<file path="src/rtl/mole_pkg.sv">
// Shared types and constants for the whack-a-mole game sequencer.
// Build option MOLE_ADAPTIVE_SPEED_EN (used by mole_scheduler) shrinks the up-time after each hit.
package mole_pkg;

   typedef enum logic [2:0] {
      IDLE,
      SPAWN,
      UP,
      BLANK,
      GAP,
      DONE
   } state_t;

   localparam logic [3:0]  MOLE_BLANK     = 4'hF;
   localparam int          MOLE_POSITIONS = 10;
   localparam logic [15:0] LFSR_MASK      = 16'hB400;

endpackage

</file>
<file path="src/rtl/mole_lfsr.sv">
// Free-running 16-bit Galois LFSR, advances every cycle; value is the register itself (0 latency).
// No backpressure: there is no enable, the sequence never stalls.
module mole_lfsr
   import mole_pkg::*;
#(
   parameter logic [15:0] SEED = 16'hACE1
) (
   input  logic        clk,
   input  logic        rst_n,
   output logic [15:0] lfsr
);

   logic [15:0] lfsr_q;
   logic [15:0] lfsr_d;

   // Right-shifting Galois form: the bit shifted out folds back through the tap mask.
   always_comb begin
      lfsr_d = {1'b0, lfsr_q[15:1]} ^ (lfsr_q[0] ? LFSR_MASK : 16'h0000);
   end

   always_ff @(posedge clk or negedge rst_n) begin
      if (!rst_n) begin
         lfsr_q <= SEED;
      end else begin
         lfsr_q <= lfsr_d;
      end
   end

   assign lfsr = lfsr_q;

endmodule

</file>
<file path="src/rtl/mole_scheduler.sv">
// Whack-a-mole sequencer: start->mole_valid 2 cycles, key->hit 1 cycle, all outputs registered.
// No backpressure (display and keypad are strobes); MOLE_ADAPTIVE_SPEED_EN enables shrinking up-time.
module mole_scheduler
   import mole_pkg::*;
#(
   parameter int          UP_CYCLES  = 50_000_000,
   parameter int          GAP_CYCLES = 12_500_000,
   parameter int          ROUNDS     = 20,
   parameter int          TIMER_W    = 27,
   parameter logic [15:0] LFSR_SEED  = 16'hACE1
) (
   input  logic       clk,
   input  logic       rst_n,
   input  logic       start,
   input  logic [3:0] key_num,
   input  logic       key_valid,
   output logic [3:0] mole_num,
   output logic       mole_valid,
   output logic       hit,
   output logic       miss,
   output logic [7:0] score,
   output logic [7:0] round,
   output logic       busy,
   output logic       done
);

   localparam logic [TIMER_W-1:0] UP_LOAD  = TIMER_W'(UP_CYCLES - 1);
   localparam logic [TIMER_W-1:0] GAP_LOAD = TIMER_W'(GAP_CYCLES - 1);
   localparam logic [TIMER_W-1:0] T_ONE    = TIMER_W'(1);

   state_t             state_q, state_d;
   logic [TIMER_W-1:0] timer_q, timer_d;
   logic [3:0]         prev_q, prev_d;
   logic [3:0]         mole_num_q, mole_num_d;
   logic               mole_valid_q, mole_valid_d;
   logic               hit_q, hit_d;
   logic               miss_q, miss_d;
   logic [7:0]         score_q, score_d;
   logic [7:0]         round_q, round_d;
   logic               busy_q, busy_d;
   logic               done_q, done_d;

   logic [15:0]        lfsr_val;
   logic               unused_lfsr;
   logic [3:0]         cand;
   logic [TIMER_W-1:0] spawn_load;

   mole_lfsr #(
      .SEED (LFSR_SEED)
   ) u_lfsr (
      .clk   (clk),
      .rst_n (rst_n),
      .lfsr  (lfsr_val)
   );

   assign unused_lfsr = ^lfsr_val[15:4];

   // Fold 10..15 onto 4..9, then step past the previous mole so it never repeats.
   always_comb begin
      cand = lfsr_val[3:0];
      if (cand >= 4'(MOLE_POSITIONS)) begin
         cand = cand - 4'd6;
      end
      if (cand == prev_q) begin
         cand = (cand == 4'(MOLE_POSITIONS - 1)) ? 4'd0 : cand + 4'd1;
      end
   end

`ifdef MOLE_ADAPTIVE_SPEED_EN
   localparam logic [TIMER_W-1:0] UP_FULL  = TIMER_W'(UP_CYCLES);
   localparam logic [TIMER_W-1:0] UP_FLOOR = TIMER_W'(UP_CYCLES / 4);

   logic [TIMER_W-1:0] up_len_q, up_len_d;
   logic [TIMER_W-1:0] up_shrunk;

   always_comb begin
      up_shrunk  = up_len_q - (up_len_q >> 3);
      spawn_load = up_len_q - T_ONE;
   end

   always_ff @(posedge clk or negedge rst_n) begin
      if (!rst_n) begin
         up_len_q <= UP_FULL;
      end else begin
         up_len_q <= up_len_d;
      end
   end
`else
   always_comb begin
      spawn_load = UP_LOAD;
   end
`endif

   always_comb begin
      state_d      = state_q;
      timer_d      = timer_q;
      prev_d       = prev_q;
      mole_num_d   = mole_num_q;
      mole_valid_d = 1'b0;
      hit_d        = 1'b0;
      miss_d       = 1'b0;
      score_d      = score_q;
      round_d      = round_q;
`ifdef MOLE_ADAPTIVE_SPEED_EN
      up_len_d     = up_len_q;
`endif
      case (state_q)
         IDLE, DONE: begin
            if (start) begin
               state_d = SPAWN;
               score_d = 8'd0;
               round_d = 8'd0;
`ifdef MOLE_ADAPTIVE_SPEED_EN
               up_len_d = UP_FULL;
`endif
            end
         end
         SPAWN: begin
            mole_num_d   = cand;
            prev_d       = cand;
            mole_valid_d = 1'b1;
            timer_d      = spawn_load;
            state_d      = UP;
         end
         UP: begin
            // A correct key wins over a timeout landing in the same cycle.
            if (key_valid && (key_num == mole_num_q)) begin
               hit_d   = 1'b1;
               state_d = BLANK;
               if (score_q != 8'hFF) begin
                  score_d = score_q + 8'd1;
               end
`ifdef MOLE_ADAPTIVE_SPEED_EN
               up_len_d = (up_shrunk < UP_FLOOR) ? UP_FLOOR : up_shrunk;
`endif
            end else if (timer_q == '0) begin
               miss_d  = 1'b1;
               state_d = BLANK;
            end else begin
               timer_d = timer_q - T_ONE;
            end
         end
         BLANK: begin
            mole_num_d   = MOLE_BLANK;
            mole_valid_d = 1'b1;
            timer_d      = GAP_LOAD;
            state_d      = GAP;
         end
         GAP: begin
            if (timer_q == '0) begin
               round_d = round_q + 8'd1;
               state_d = ((round_q + 8'd1) == 8'(ROUNDS)) ? DONE : SPAWN;
            end else begin
               timer_d = timer_q - T_ONE;
            end
         end
         default: begin
            state_d = IDLE;
         end
      endcase
      busy_d = (state_d != IDLE) && (state_d != DONE);
      done_d = (state_d == DONE);
   end

   always_ff @(posedge clk or negedge rst_n) begin
      if (!rst_n) begin
         state_q      <= IDLE;
         timer_q      <= '0;
         prev_q       <= MOLE_BLANK;
         mole_num_q   <= MOLE_BLANK;
         mole_valid_q <= 1'b0;
         hit_q        <= 1'b0;
         miss_q       <= 1'b0;
         score_q      <= 8'd0;
         round_q      <= 8'd0;
         busy_q       <= 1'b0;
         done_q       <= 1'b0;
      end else begin
         state_q      <= state_d;
         timer_q      <= timer_d;
         prev_q       <= prev_d;
         mole_num_q   <= mole_num_d;
         mole_valid_q <= mole_valid_d;
         hit_q        <= hit_d;
         miss_q       <= miss_d;
         score_q      <= score_d;
         round_q      <= round_d;
         busy_q       <= busy_d;
         done_q       <= done_d;
      end
   end

   assign mole_num   = mole_num_q;
   assign mole_valid = mole_valid_q;
   assign hit        = hit_q;
   assign miss       = miss_q;
   assign score      = score_q;
   assign round      = round_q;
   assign busy       = busy_q;
   assign done       = done_q;

endmodule

</file>
<file path="config.mk">
export PLATFORM = ihp-sg13g2
export DESIGN_NAME = mole_scheduler
export DESIGN_NICKNAME = d
export VERILOG_FILES = /design/src/rtl/mole_pkg.sv /design/src/rtl/mole_lfsr.sv /design/src/rtl/mole_scheduler.sv
export SDC_FILE = /design/constraint.sdc
export NUM_CORES = 1
export LEC_CHECK = 0
export BUFFER_PORTS_ARGS = -buffer_cell sg13g2_buf_1
export CAP_MARGIN = 20
export CORE_ASPECT_RATIO = 0.7
export CORE_MARGIN = 17
export CORE_UTILIZATION = 30
export DETAILED_ROUTE_END_ITERATION = 6
export GPL_ROUTABILITY_DRIVEN = 0
export PLACE_DENSITY = 0.47
export SLEW_MARGIN = 20
export SYNTH_ARGS = -nofsm -noshare
export SYNTH_HDL_FRONTEND = slang
export SYNTH_SLANG_ARGS = --single-unit
</file>
<file path="constraint.sdc">
create_clock -name clk -period 3 [get_ports clk]
set_input_delay 0.15 -clock clk [delete_from_list [all_inputs] [get_ports clk]]
set_output_delay 0.15 -clock clk [all_outputs]
set_load 0.05 [all_outputs]
</file>
Yosys cells after proc, flatten, opt, wreduce, memory -nomap -nowiden
Index checks and enable logic that the tools add are counted. W data, S select, Z words.

Register bits: 75. Input bits: 8. Logic and storage cells: 76.

Add/sub/neg operators: 5. $lt $le $gt $ge: 1. Equal/unequal tests: 17. Muxes and demuxes: 26. Bitwise gates (word level): 1. Reduce and logical (&&, ||, !) cells: 14.

Operator list (number): $pmux W27 S4 (1); $mux W27 (2); $mux W8 (4); $pmux W8 S2 (2); $logic_not A27 Y1 (1); $sub A27 B1 Y27 const B (1); $add A8 B1 Y8 const B (2); $mux W16 (1); $xor A15 B16 Y16 (1); $mux W3 (5); $pmux W3 S5 (1); $mux W4 (3); $ne A2 B2 Y1 const B (5); $eq A3 B3 Y1 const B (3); $eq A4 B4 Y1 (2); $eq A8 B5 Y1 const B (1); $ne A8 B8 Y1 const B (1); $pmux W4 S2 (1); $eq A3 B2 Y1 const B (2); $mux W1 (6); $reduce_bool A2 Y1 (3); $add A4 B1 Y4 const B (1); $eq A4 B4 Y1 const B (1); $ge A4 B4 Y1 const B (1); other kinds (11) (13).

Longest topological paths before layout
Gate-level depths: netlist (run 1).

Depth after elaboration: 7. Gate-level depth with buffers: 11. Depth with buffers taken out: 7.

Cells and area by module
Synthesis (run 1) repeated with hierarchy kept, for this count alone.

Cell total of the unflattened synthesis: 466. Area total of the unflattened synthesis: 7280.7 sq um.

By module, submodules not included: mole_scheduler (times used 1, cells an instance 423, area each 6299.1 sq um, seq. area each 2890.3 sq um); mole_lfsr (times used 1, cells an instance 43, area each 981.6 sq um, seq. area each 783.8 sq um).

Worst setup path after synthesis (run 1)
No wires, ideal clock.

Kind: register -> register. Start: reg, netlist name round[2]. End: reg timer_q[11]. Setup time: 138 ps. Arrival: 1401 ps. Required time: 2862 ps. Path slack: 1461 ps. Stages on the path, launching flop included: 8. Path through: dfrbpq_1 and4_1 and4_1 xnor2_1 a221oi_1 buf_2 or3_1 a221oi_1.

RTL lines: end signal: assignment (RTL line mole_scheduler.sv:180) `timer_q <= timer_d;`; end: declaration (RTL line mole_scheduler.sv:32) `logic [TIMER_W-1:0] timer_q, timer_d;`.

Worst setup path in the final report (run 1)
Start: reg timer_q[12]. End: reg timer_q[11].

Cells in the longest elaborated chain, start to end: 4.

Ends and longest elaborated chain (RTL line): $logic_not A27 Y1 (*) (mole_scheduler.sv:136, mole_scheduler.sv:150); $mux W27 (*); $mux W27; $pmux W27 S4 (*).

Mark *: on every way between the ends. The rest lies on a longest branch, timed or not. The select of a mux whose other input is x is not followed. A chain may end at the register's enable or synchronous reset.

==> results summary, run 1 <==
The total core area is 24200 um2. After detailed routing, the average wire length per cell comes to about 27 um. After floorplanning, the core was divided into 34 placement rows. Setup repair after global routing left no endpoint under its margin. The post-synthesis area per instance is approximately 16 um2. The first detailed-routing pass took 4 iterations.

The worst clock skew came out at 0.0100 ns. The setup-violating endpoint count in the final report is 0. For this run, the post-layout net count is around 540. The total power density per cell area came out at approximately 450 nW/um2. The count of nets left with antenna violations once routing finished came out at 0. The total of warnings raised by yosys is 1. The worst hold path belongs to the class in -> async. The worst register-to-register path begins at timer_q[12]$_DFFE_PN0P_. The cell depth of the worst setup path is 8. The fraction of the yosys area taken by sequential cells came out at around half. The via count of the first global-routing pass is 3707. The antenna diode count came out at 0. The detailed router finished its first iteration with slightly below 200 violations. For this run, the leading register cell type out of synthesis is sg13g2_dfrbpq_1. The Metal2 layer usage reported by global route came out at between 10% and 20%. At the worst endpoint, the arrival time is approximately 2.5 ns. The layout has about 1.5k filler cells. The flow ran to the end, but the final reports show violations.

The critical path ends at timer_q[11]$_DFFE_PN0P_. The count of final max-slew check failures came out at 0. Among all stages on the critical path, the largest delay is contributed by sg13g2_a221oi_1. The worst pin sits at a relative slew slack of between 80% and 90%.

The wire length of the first global-routing pass came out at around 23000 um. The worst-case setup slack after placement is 0.669 ns. The critical path's largest stage delay came out at around 0.48 ns. The floorplan die area came out at roughly 37000 um2. Among cell families on the critical path, the largest total delay comes from simple AND/OR/NAND/NOR gates. The required time at the worst-slack endpoint is roughly 3.2 ns. Buffers inserted during clock tree synthesis total 17.

The worst setup slack for register-to-register paths is approximately 0.62 ns. The internal power summed over all cells came out at between 2000 and 3000 uW. Counting cells, the worst reg-to-reg path comes to 8. Clock tree synthesis selected as its root buffer the cell sg13g2_buf_8. Tracing the worst setup path back leads to its startpoint at timer_q[12]$_DFFE_PN0P_.

The number of hold violations in the final report came to 0. The number of buffers and inverters on the critical path is 2. The summed negative setup slack over all endpoints came out at 0 ns. The final reports fail on fanout limit. The netlist area before placement came out at around 7500 um2.

Per report_power, the sequential group accounts for between 40% and 50% of the total. The number of port buffers is 32. After synthesis, the cell types taking the most area are sg13g2_dfrbpq_1 49%, sg13g2_o21ai_1 8.3%, sg13g2_a21o_1 4.4%.

The critical path goes through or4_1 > nor3_2 > nand3_1 > a221oi_1 > buf_1 > buf_1 > nor2_2 > a221oi_1. The commonest non-fill, non-tap cell in the layout is sg13g2_dfrbpq_1. The kind of capture point of the worst setup path is a register. The switching portion of total power is approximately 28%.

The clock latency of the later-clocked register in the worst-skew pair is roughly 0.30 ns. The count of instances resized after the clock tree is built is 0. The routed design has 14500 um of wire. The deepest clock path buffer count came out at 2. The routed design could run at a clock period as short as roughly 2.4 ns.

The via count came out at ~3.5k. The number of buffers inserted by hold repair at cts is 0. The highest achievable clock rate is between 400 and 500 MHz. The global-route congestion overflow total is 0.

The initial antenna violation count came to 0. The inserted tap cell count is 0. The register clock-pin slew on the reported worst setup and hold paths came out at around 0.030 ns. The synthesized net count is 487.

33 I/O pins were placed. Of the cells placed in the final design, the portion with a size suffix greater than 1 is under 10%. In the routed design, unresolved DRC markers number 0. The number of max-fanout violations in the final report came out at 1. The gate count of the mapped netlist came out at between 400 and 500. The cell leakage power came out at roughly 1.0 uW. The post-synthesis register bit count came out at 75. The post-CTS repair timing setup buffer count came out at 0.

Global routing consumed, on the Metal4 layer, 0% of the routing resources. Cells fill roughly a third of the core in the end. The portion of synthesized cell area occupied by the leading cell type is slightly below 50%.

The switching power of the nets is between 1000 and 1500 uW. The clock net in this run drives a total of 75 sinks. Of all cell types, the one taking the most synthesized area is sg13g2_dfrbpq_1. The H-tree was split into 4 levels.

The worst register-to-register path ends at timer_q[11]$_DFFE_PN0P_. The most crowded layer after global routing is Metal2. The relative area change from synthesis to final layout came out at 12.9%. The type of the setup path with the least slack is reg -> reg. In this run the horizontal extent of the chip is about 220 um. The die height is 166 um. The pin count of the biggest net entering global routing is 17. The clock group share of total power came out at 29.9%.

The worst setup path is launched from a register. The final critical path takes up between 70% and 80% of the cycle. The netlist uses 32 different library cells. TritonCTS built the clock tree. The total global routing track utilization is about 5.3%. The via-per-instance ratio is between 6 and 7. The total half-perimeter wirelength after legalization and detailed placement came out at between 10000 and 15000 um.

After layout, the worst setup slack is ~0.62 ns. The highest ir drop seen on vdd came out at 5.43 mV. The library cells used most frequently in the layout, excluding fill and tap cells, are 75 x sg13g2_dfrbpq_1, 69 x sg13g2_o21ai_1, 60 x sg13g2_buf_1. Combinational logic burns about 25% of the power.

For this run, global-route usage on Metal3 was measured as 10.1%. The initial core utilization came out at 31.0%. The number of max-capacitance violations reported is 0. For the pin with the worst max-slew slack, the measured transition is ~0.46 ns. Along the worst path, the maximum fanout reaches 8.
-- worst min path at each step --
stage / start / endpoint / slack (ns)
5_1_grt: rst_n / timer_q[7]$_DFFE_PN0P_ / 0.17
3_5_place_dp: u_lfsr.lfsr[7]$_DFF_PN1_ / u_lfsr.lfsr[6]$_DFF_PN1_ / 0.18
4_1_cts: rst_n / timer_q[3]$_DFFE_PN0P_ / 0.17
2_1_floorplan: u_lfsr.lfsr[4]$_DFF_PN0_ / u_lfsr.lfsr[3]$_DFF_PN0_ / 0.18
3_3_place_gp: u_lfsr.lfsr[9]$_DFF_PN0_ / u_lfsr.lfsr[8]$_DFF_PN0_ / 0.18
6_report: rst_n / timer_q[12]$_DFFE_PN0P_ / 0.16
-- logic make-up after synthesis --
family	after synthesis	synth area share, %
compound gates	131	17.7
flops	75	49.0
simple gates	196	24.5
mux	4	0.967
buf+inv	63	5.92
xor+xnor	10	1.93
-- area by class of cell --
cell class	instances	area, um2	area share (%)
Sequential cell	75	3670	43.4
Multi-Input combinational cell	341	3390	40.0
Clock buffer	17	749	8.85
Timing Repair Buffer	61	445	5.25
Inverter	34	191	2.25
Clock inverter	5	27.2	0.321
-- synth_stat cells, types with 9 or more instances --
cell type        instances
sg13g2_nand2b_1         17
sg13g2_nand2_1          39
sg13g2_inv_1            33
sg13g2_nor3_1           21
sg13g2_nor2b_1           9
sg13g2_dfrbpq_1         75
sg13g2_a21oi_1          20
sg13g2_o21ai_1          69
sg13g2_nand3_1          20
sg13g2_buf_1            17
sg13g2_a21o_1           26
sg13g2_a22oi_1          12
sg13g2_nand4_1           9
sg13g2_nor2_1           28
-- power by group through the flow --
stage / sequential, uW / clock [uW] / combinational, uW
final: 1720 / 1140 / 945
after global routing: 1740 / 1210 / 1050
after CTS: 1720 / 1160 / 948
after detailed placement: 1730 / 0 / 940
after global placement: 1730 / 0 / 945
after floorplan: 1720 / 0 / 714
-- registers in the layout, summed over array words and instances (netlist names) --
signal       count
mole_valid       1
state_q          3
round            8
mole_num         4
score            8
timer_q         27
busy             1
done             1
miss             1
hit              1
u_lfsr.lfsr     16
prev_q           4
-- per-stage QoR --
stage	cells	hold WS, ns	instance area, um2	total power (uW)
floorplan	479	0.184	7500	2430
detailed placement	511	0.184	7690	2680
finish	533	0.164	8470	3810
global route	533	0.169	8470	4000
CTS	533	0.167	8470	3830
global placement	511	0.185	7690	2680
-- routing by layer --
metal | wire length (um) | vias to the layer above
Metal2 | 6640 | 1667
Metal3 | 7660 | 36
Metal1 | - | 1835
Metal5 | 0 | -
Metal4 | 183 | 0
No activity file was read; power rests on OpenSTA's default activity.
==> run 2, diff against run 1 <==
- clock period: 3 -> 2.39 ns (I/O delays scaled with it)
==> results summary, run 2 (synthesis gave the netlist of run 1 again) <==
Run status: finished, violations left (unchanged). Violations in the final reports: fanout limit (unchanged). The count of final max-slew check failures came out at 0 (unchanged). The via-per-instance ratio came out at 6.70 (was 6.64). The initial core utilization is 31.0% (unchanged). The gate family responsible for the most delay along the worst path is simple AND/OR/NAND/NOR gates (unchanged). Unrepaired setup endpoints after global routing: no (unchanged). The minimum clock period after layout is 2.07 ns (was 2.38 ns).

The worst hold slack came out at 0.138 ns (was 0.164 ns). The final core area utilization was 35.1% (was 34.9%). The via count is 3607 (was 3538).

The fraction of layout cells with a size suffix above 1 came out at 4.46% (was 4.69%). The summed negative setup slack over all endpoints came to 0 ns (unchanged). The number of hold violations in the final report came out at 0 (unchanged). The number of buffers inserted by hold repair at cts came out at 0 (unchanged). The cell leakage power is 1.02 uW (was 1.04 uW). The arrival time at the worst endpoint was 2.25 ns (was 2.52 ns). The sum of routed wire length over all layers came to 14900 um (was 14500 um). The kind of capture point of the worst setup path is a register (unchanged). The overall die width came out at 223 um (unchanged). The critical path's largest stage delay is 0.40 ns (was 0.48 ns). The period utilization is 86.7% (was 79.2%). The root cell of the clock tree is sg13g2_buf_8 (unchanged). The deepest clock path buffer count is 2 (unchanged). The number of placed cells counting well taps came out at 516 (was 511).

The count of nets after finishing came out at 543 (was 538). The cell type of the slowest stage on the worst timing path is sg13g2_a221oi_1 (unchanged). The clock latency of the later-clocked register in the worst-skew pair is 0.30 ns (about the same). The post-CTS repair timing setup buffer count is 0 (unchanged).

The inserted tap cell count came out at 0 (unchanged). The highest achievable clock rate came to 483 MHz (was 421 MHz). The register clock-pin slew on the reported worst setup and hold paths is 0.03 ns (about the same). The actual slew at the worst max-slew pin came out at 0.418 ns (was 0.465 ns). The total power draw came to 4810 uW (was 3810 uW).

The count of non-filler cells in the finished layout is 538 (was 533). The largest register by flop count is timer_q (unchanged). The number of port buffers came out at 32 (unchanged). The floorplan die area came out at 37100 um2 (unchanged). The global-route congestion overflow total is 0 (unchanged).

The TritonCTS clock tree is built (unchanged). The initial antenna violation count is 0 (unchanged). Commonest non-fill, non-tap cells in the layout: 75 x sg13g2_dfrbpq_1, 69 x sg13g2_o21ai_1, 66 x sg13g2_buf_1 (was 75 x sg13g2_dfrbpq_1, 69 x sg13g2_o21ai_1, 60 x sg13g2_buf_1). The largest fanout on the critical path came out at 8 (unchanged).

The site row count came out at 34 (unchanged). The setup-violating endpoint count in the final report is 0 (unchanged). The total core area came to 24200 um2 (unchanged). The type of the setup path with the least slack is reg -> reg (unchanged). The via count of the first global-routing pass is 3820 (was 3707).

The die height came out at 166 um (unchanged). The number of max-fanout violations in the final report came out at 1 (unchanged). Among the stages of the critical path, the cell type that occurs most often is sg13g2_buf_1. The total half-perimeter wirelength after legalization and detailed placement came to 11200 um (was 10900 um).

The number of top-level pins came out at 33 (unchanged). The flip-flop count of the largest register after layout is 27 (unchanged). The post-route DRC violation count was 0 (unchanged).

The post-route antenna net violation count came out at 0 (unchanged). The antenna diode count came out at 0 (unchanged). The worst clock skew came out at 0.00444 ns (was 0.0100 ns).

The number of sinks driven by the clock tree came out at 75 (unchanged). List of cells traversed by the critical path: nor4_1 > and3_1 > buf_1 > nand3_1 > a221oi_1 > nand2b_1 > buf_1 > a21o_1 (was or4_1 > nor3_2 > nand3_1 > a221oi_1 > buf_1 > buf_1 > nor2_2 > a221oi_1). The number of max-capacitance violations reported is 0 (unchanged). The type of the most critical hold path was in -> async (unchanged). The number of DRC violations after detailed-routing iteration 0 is 176 (was 194). The total power density per cell area is 565 nW/um2 (was 449 nW/um2). The total clock buffers created by CTS came out at 17 (unchanged). The detailed-router iteration count before antenna repair is 4 (unchanged). The kind of start point of the critical path is a register (unchanged). The pin count of the biggest net entering global routing came out at 17 (unchanged). The count of instances resized after the clock tree is built is 0 (unchanged).

The relative area change from synthesis to final layout is 13.3% (was 12.9%). The required time at the worst-slack endpoint is 2.57 ns (was 3.15 ns). The total global routing track utilization came out at 5.58% (was 5.34%). The count of buffer and inverter cells on the critical path came out at 2 (unchanged). The wire length of the first global-routing pass came out at 24100 um (was 23200 um). The number of H-tree levels is 4 (unchanged). The highest ir drop seen on vdd was 9.16 mV (was 5.43 mV). The detailed-route wire length per cell came out at 27.7 um (was 27.2 um). The commonest non-fill, non-tap cell in the layout was sg13g2_dfrbpq_1 (unchanged). The remaining max-slew budget at the tightest pin is 83.3% (was 81.5%).
[run 2: cell count changes in the layout (fill, tap and decap cells not counted)]
cell,previous run,this run
sg13g2_buf_1,60,66
sg13g2_buf_2,1,0
[run 2: final timing paths]
kind                            slack, ns                       end                      from  depth (start not counted)
worst max-delay path                 0.32    timer_q[7]$_DFFE_PN0P_    timer_q[8]$_DFFE_PN0P_                          8
worst min-delay path                 0.14            done$_DFF_PN0_                     rst_n                          1
worst max register to register       0.32    timer_q[7]$_DFFE_PN0P_    timer_q[8]$_DFFE_PN0P_                          8
worst min register to register       0.19  u_lfsr.lfsr[8]$_DFF_PN0_  u_lfsr.lfsr[9]$_DFF_PN0_                          0
max in group asynchronous            1.60      score[3]$_DFFE_PN0P_                     rst_n                          4
min in group clk                     0.16            miss$_DFF_PN0_                 key_valid                          4
[run 2: stage by stage]
step | area (um2) | setup WS (ns)
6_report | 8510 | 0.319
5_1_grt | 8510 | 0.181
4_1_cts | 8510 | 0.356
3_5_place_dp | 7730 | 0.368
3_3_place_gp | 7730 | 0.496
2_1_floorplan | 7500 | 0.851
[run 2: area by class of cell]
type	count	area [um2]
flip-flops and latches	75	3670
multi-input cells	341	3390
clock buffers	17	749
fillers	1577	15700
inverters	34	191
repair buffers	66	479
clock inverters	5	27.2
[run 2: worst reg2reg max path, delay by kind of cell, from the launching register on]
kind,cells,stage delay (ns)
compound gates,2,0.56
buf+inv,2,0.39
flops,1,0.20
simple gates,4,0.82
[run 2: layer usage]
metal,GRT usage [%],routed length [um]
Metal2,11.9,6880
Metal5,0,0
Metal4,0,164
Metal3,10.5,7840
[run 2: power by group]
part / switching [uW] / total (uW) / internal (uW)
registers: 154 / 2170 / 2010
clock network: 438 / 1450 / 1010
logic: 787 / 1200 / 408
==> run 3, diff against run 2 <==
- CELL_PAD_IN_SITES_DETAIL_PLACEMENT: default -> 1
- CELL_PAD_IN_SITES_GLOBAL_PLACEMENT: default -> 1
- PLACE_DENSITY: 0.47 -> 0.56
==> results summary, run 3 (synthesis gave the netlist of run 1 again) <==
The layout filler cell count was 1739 (was 1577). The root cell of the clock tree is sg13g2_buf_8 (unchanged). The kind of capture point of the worst setup path is a register (unchanged). The detailed-router iteration count before antenna repair came to 4 (unchanged). The clock latency of the later-clocked register in the worst-skew pair came to 0.29 ns (was 0.30 ns). The post-CTS repair timing setup buffer count is 0 (unchanged). The register clock-pin slew on the reported worst setup and hold paths was 0.03 ns (about the same). The type of the most critical hold path was in -> async (unchanged). The arrival time at the worst endpoint is 2.12 ns (was 2.25 ns). Run status: finished, violations left (unchanged). The flip-flop count of the largest register after layout came out at 27 (unchanged). The final worst slack came out at 0.448 ns (was 0.319 ns). The total power draw is 4810 uW (about the same). The area after detailed placement came out at 7730 um2 (about the same). The relative area change from synthesis to final layout is 13.4% (was 13.3%). The type of the setup path with the least slack is reg -> reg (unchanged). The via-per-instance ratio came out at 6.62 (was 6.70). Commonest non-fill, non-tap cells in the layout: 75 x sg13g2_dfrbpq_1, 69 x sg13g2_o21ai_1, 63 x sg13g2_buf_1 (was 75 x sg13g2_dfrbpq_1, 69 x sg13g2_o21ai_1, 66 x sg13g2_buf_1).

The via count came out at 3560 (was 3607). The initial core utilization came out at 31.0% (unchanged). The number of hold violations in the final report is 0 (unchanged).

The commonest non-fill, non-tap cell in the layout is sg13g2_dfrbpq_1 (unchanged). The largest fanout on the critical path came out at 8 (unchanged). The initial antenna violation count is 0 (unchanged).

The worst-case setup slack after placement is 0.451 ns (was 0.368 ns). The minimum clock period after layout is 1.94 ns (was 2.07 ns). The number of buffers inserted by hold repair at cts is 0 (unchanged). The final standard cell area without fillers came out at 8510 um2 (about the same). The fraction of layout cells with a size suffix above 1 came to 5.02% (was 4.46%). The highest achievable clock rate came out at 515 MHz (was 483 MHz). The actual slew at the worst max-slew pin is 0.455 ns (was 0.418 ns). The floorplan die area is 37100 um2 (unchanged). The number of H-tree levels came out at 4 (unchanged).

The largest register by flop count is timer_q (unchanged). The required time at the worst-slack endpoint is 2.57 ns (about the same). The site row count came out at 34 (unchanged). The remaining max-slew budget at the tightest pin was 81.9% (was 83.3%).

The worst setup path startpoint is timer_q[8]$_DFFE_PN0P_ (unchanged). The deepest clock path buffer count is 2 (unchanged). The detailed-route wire length per cell is 28.8 um (was 27.7 um). The post-route DRC violation count is 0 (unchanged). The number of top-level pins came out at 33 (unchanged). The summed negative setup slack over all endpoints was 0 ns (unchanged). The wire length of the first global-routing pass came out at 24800 um (was 24100 um). The antenna diode count is 0 (unchanged). The number of sinks driven by the clock tree is 75 (unchanged).

The global-route congestion overflow total is 0 (unchanged). The period utilization is 81.3% (was 86.7%). The cell leakage power came out at 0.978 uW (was 1.02 uW). The TritonCTS clock tree is built (unchanged). The total half-perimeter wirelength after legalization and detailed placement came out at 12000 um (was 11200 um).

The number of DRC violations after detailed-routing iteration 0 came out at 142 (was 176). The sum of routed wire length over all layers is 15500 um (was 14900 um). The total clock buffers created by CTS came out at 17 (unchanged). The highest ir drop seen on vdd is 11.6 mV (was 9.16 mV). The inserted tap cell count is 0 (unchanged).

The total global routing track utilization came to 5.78% (was 5.58%). The number of max-fanout violations in the final report came out at 1 (unchanged). The launch instance of the worst register-to-register path is timer_q[8]$_DFFE_PN0P_ (unchanged). The number of port buffers came out at 32 (unchanged). Violations in the final reports: fanout limit (unchanged).

The count of instances resized after the clock tree is built was 0 (unchanged). The final core area utilization came to 35.1% (about the same). The pin count of the biggest net entering global routing is 17 (unchanged). The total power density per cell area came out at 565 nW/um2 (about the same). The kind of start point of the critical path is a register (unchanged). The total core area is 24200 um2 (unchanged). The overall die width is 223 um (unchanged).

The count of nets after finishing came to 543 (unchanged). The via count of the first global-routing pass came to 3902 (was 3820). The worst clock skew came out at 0.00486 ns (was 0.00444 ns). The number of max-capacitance violations reported is 0 (unchanged). The setup-violating endpoint count in the final report came out at 0 (unchanged). The die height was 166 um (unchanged).

The count of final max-slew check failures was 0 (unchanged). Unrepaired setup endpoints after global routing: no (unchanged). The post-route antenna net violation count is 0 (unchanged).
-- run 3: cell types whose count changed in the layout (fill, tap and decap cells not counted) --
cell / change
sg13g2_buf_2: +3
sg13g2_buf_1: -3
-- run 3: metal layers --
metal   global-route usage (%)  vias up  routed length [um]
Metal4                       0        0                 140
Metal2                    12.3     1696                7430
Metal3                    10.9       19                7930
Metal5                       0        -                   0
Metal1                       -     1845                   -
-- run 3: where the power goes --
part / internal, uW / switching [uW]
clock: 1010 / 425
combinational: 411 / 804
sequential: 2010 / 151
total: 3430 / 1380
-- run 3: stage by stage --
step	hold slack, ns	std cells
after floorplan	0.184	479
after global placement	0.186	516
after detailed placement	0.185	516
after CTS	0.163	538
after global routing	0.189	538
final	0.173	538
-- run 3: path summary, 6_finish.rpt --
kind	depth (start not counted)	endpoint	slack (ns)
max	9	timer_q[7]$_DFFE_PN0P_	0.45
min	1	timer_q[18]$_DFFE_PN0P_	0.17
max reg2reg	9	timer_q[7]$_DFFE_PN0P_	0.45
min reg2reg	0	u_lfsr.lfsr[5]$_DFF_PN1_	0.19
max in group asynchronous	4	score[6]$_DFFE_PN0P_	1.52
min in group clk	4	miss$_DFF_PN0_	0.18
-- run 3: final cells by class --
type | instances | area (um2) | share of cell area, %
Sequential cell | 75 | 3670 | 43.2
Multi-Input combinational cell | 341 | 3390 | 39.8
Clock buffer | 17 | 749 | 8.80
Timing Repair Buffer | 66 | 484 | 5.69
Inverter | 34 | 191 | 2.24
Clock inverter | 5 | 27.2 | 0.320
-- run 3: critical path, cell delays in order (launching register included) --
cell and delay, ns:
sg13g2_dfrbpq_1 0.20, sg13g2_nor4_1 0.24, sg13g2_and3_1 0.18, sg13g2_buf_1 0.17, sg13g2_nand3_1 0.14, sg13g2_a221oi_1 0.17, sg13g2_buf_1 0.18, sg13g2_nand2b_1 0.18
sg13g2_buf_1 0.22, sg13g2_a21o_1 0.15
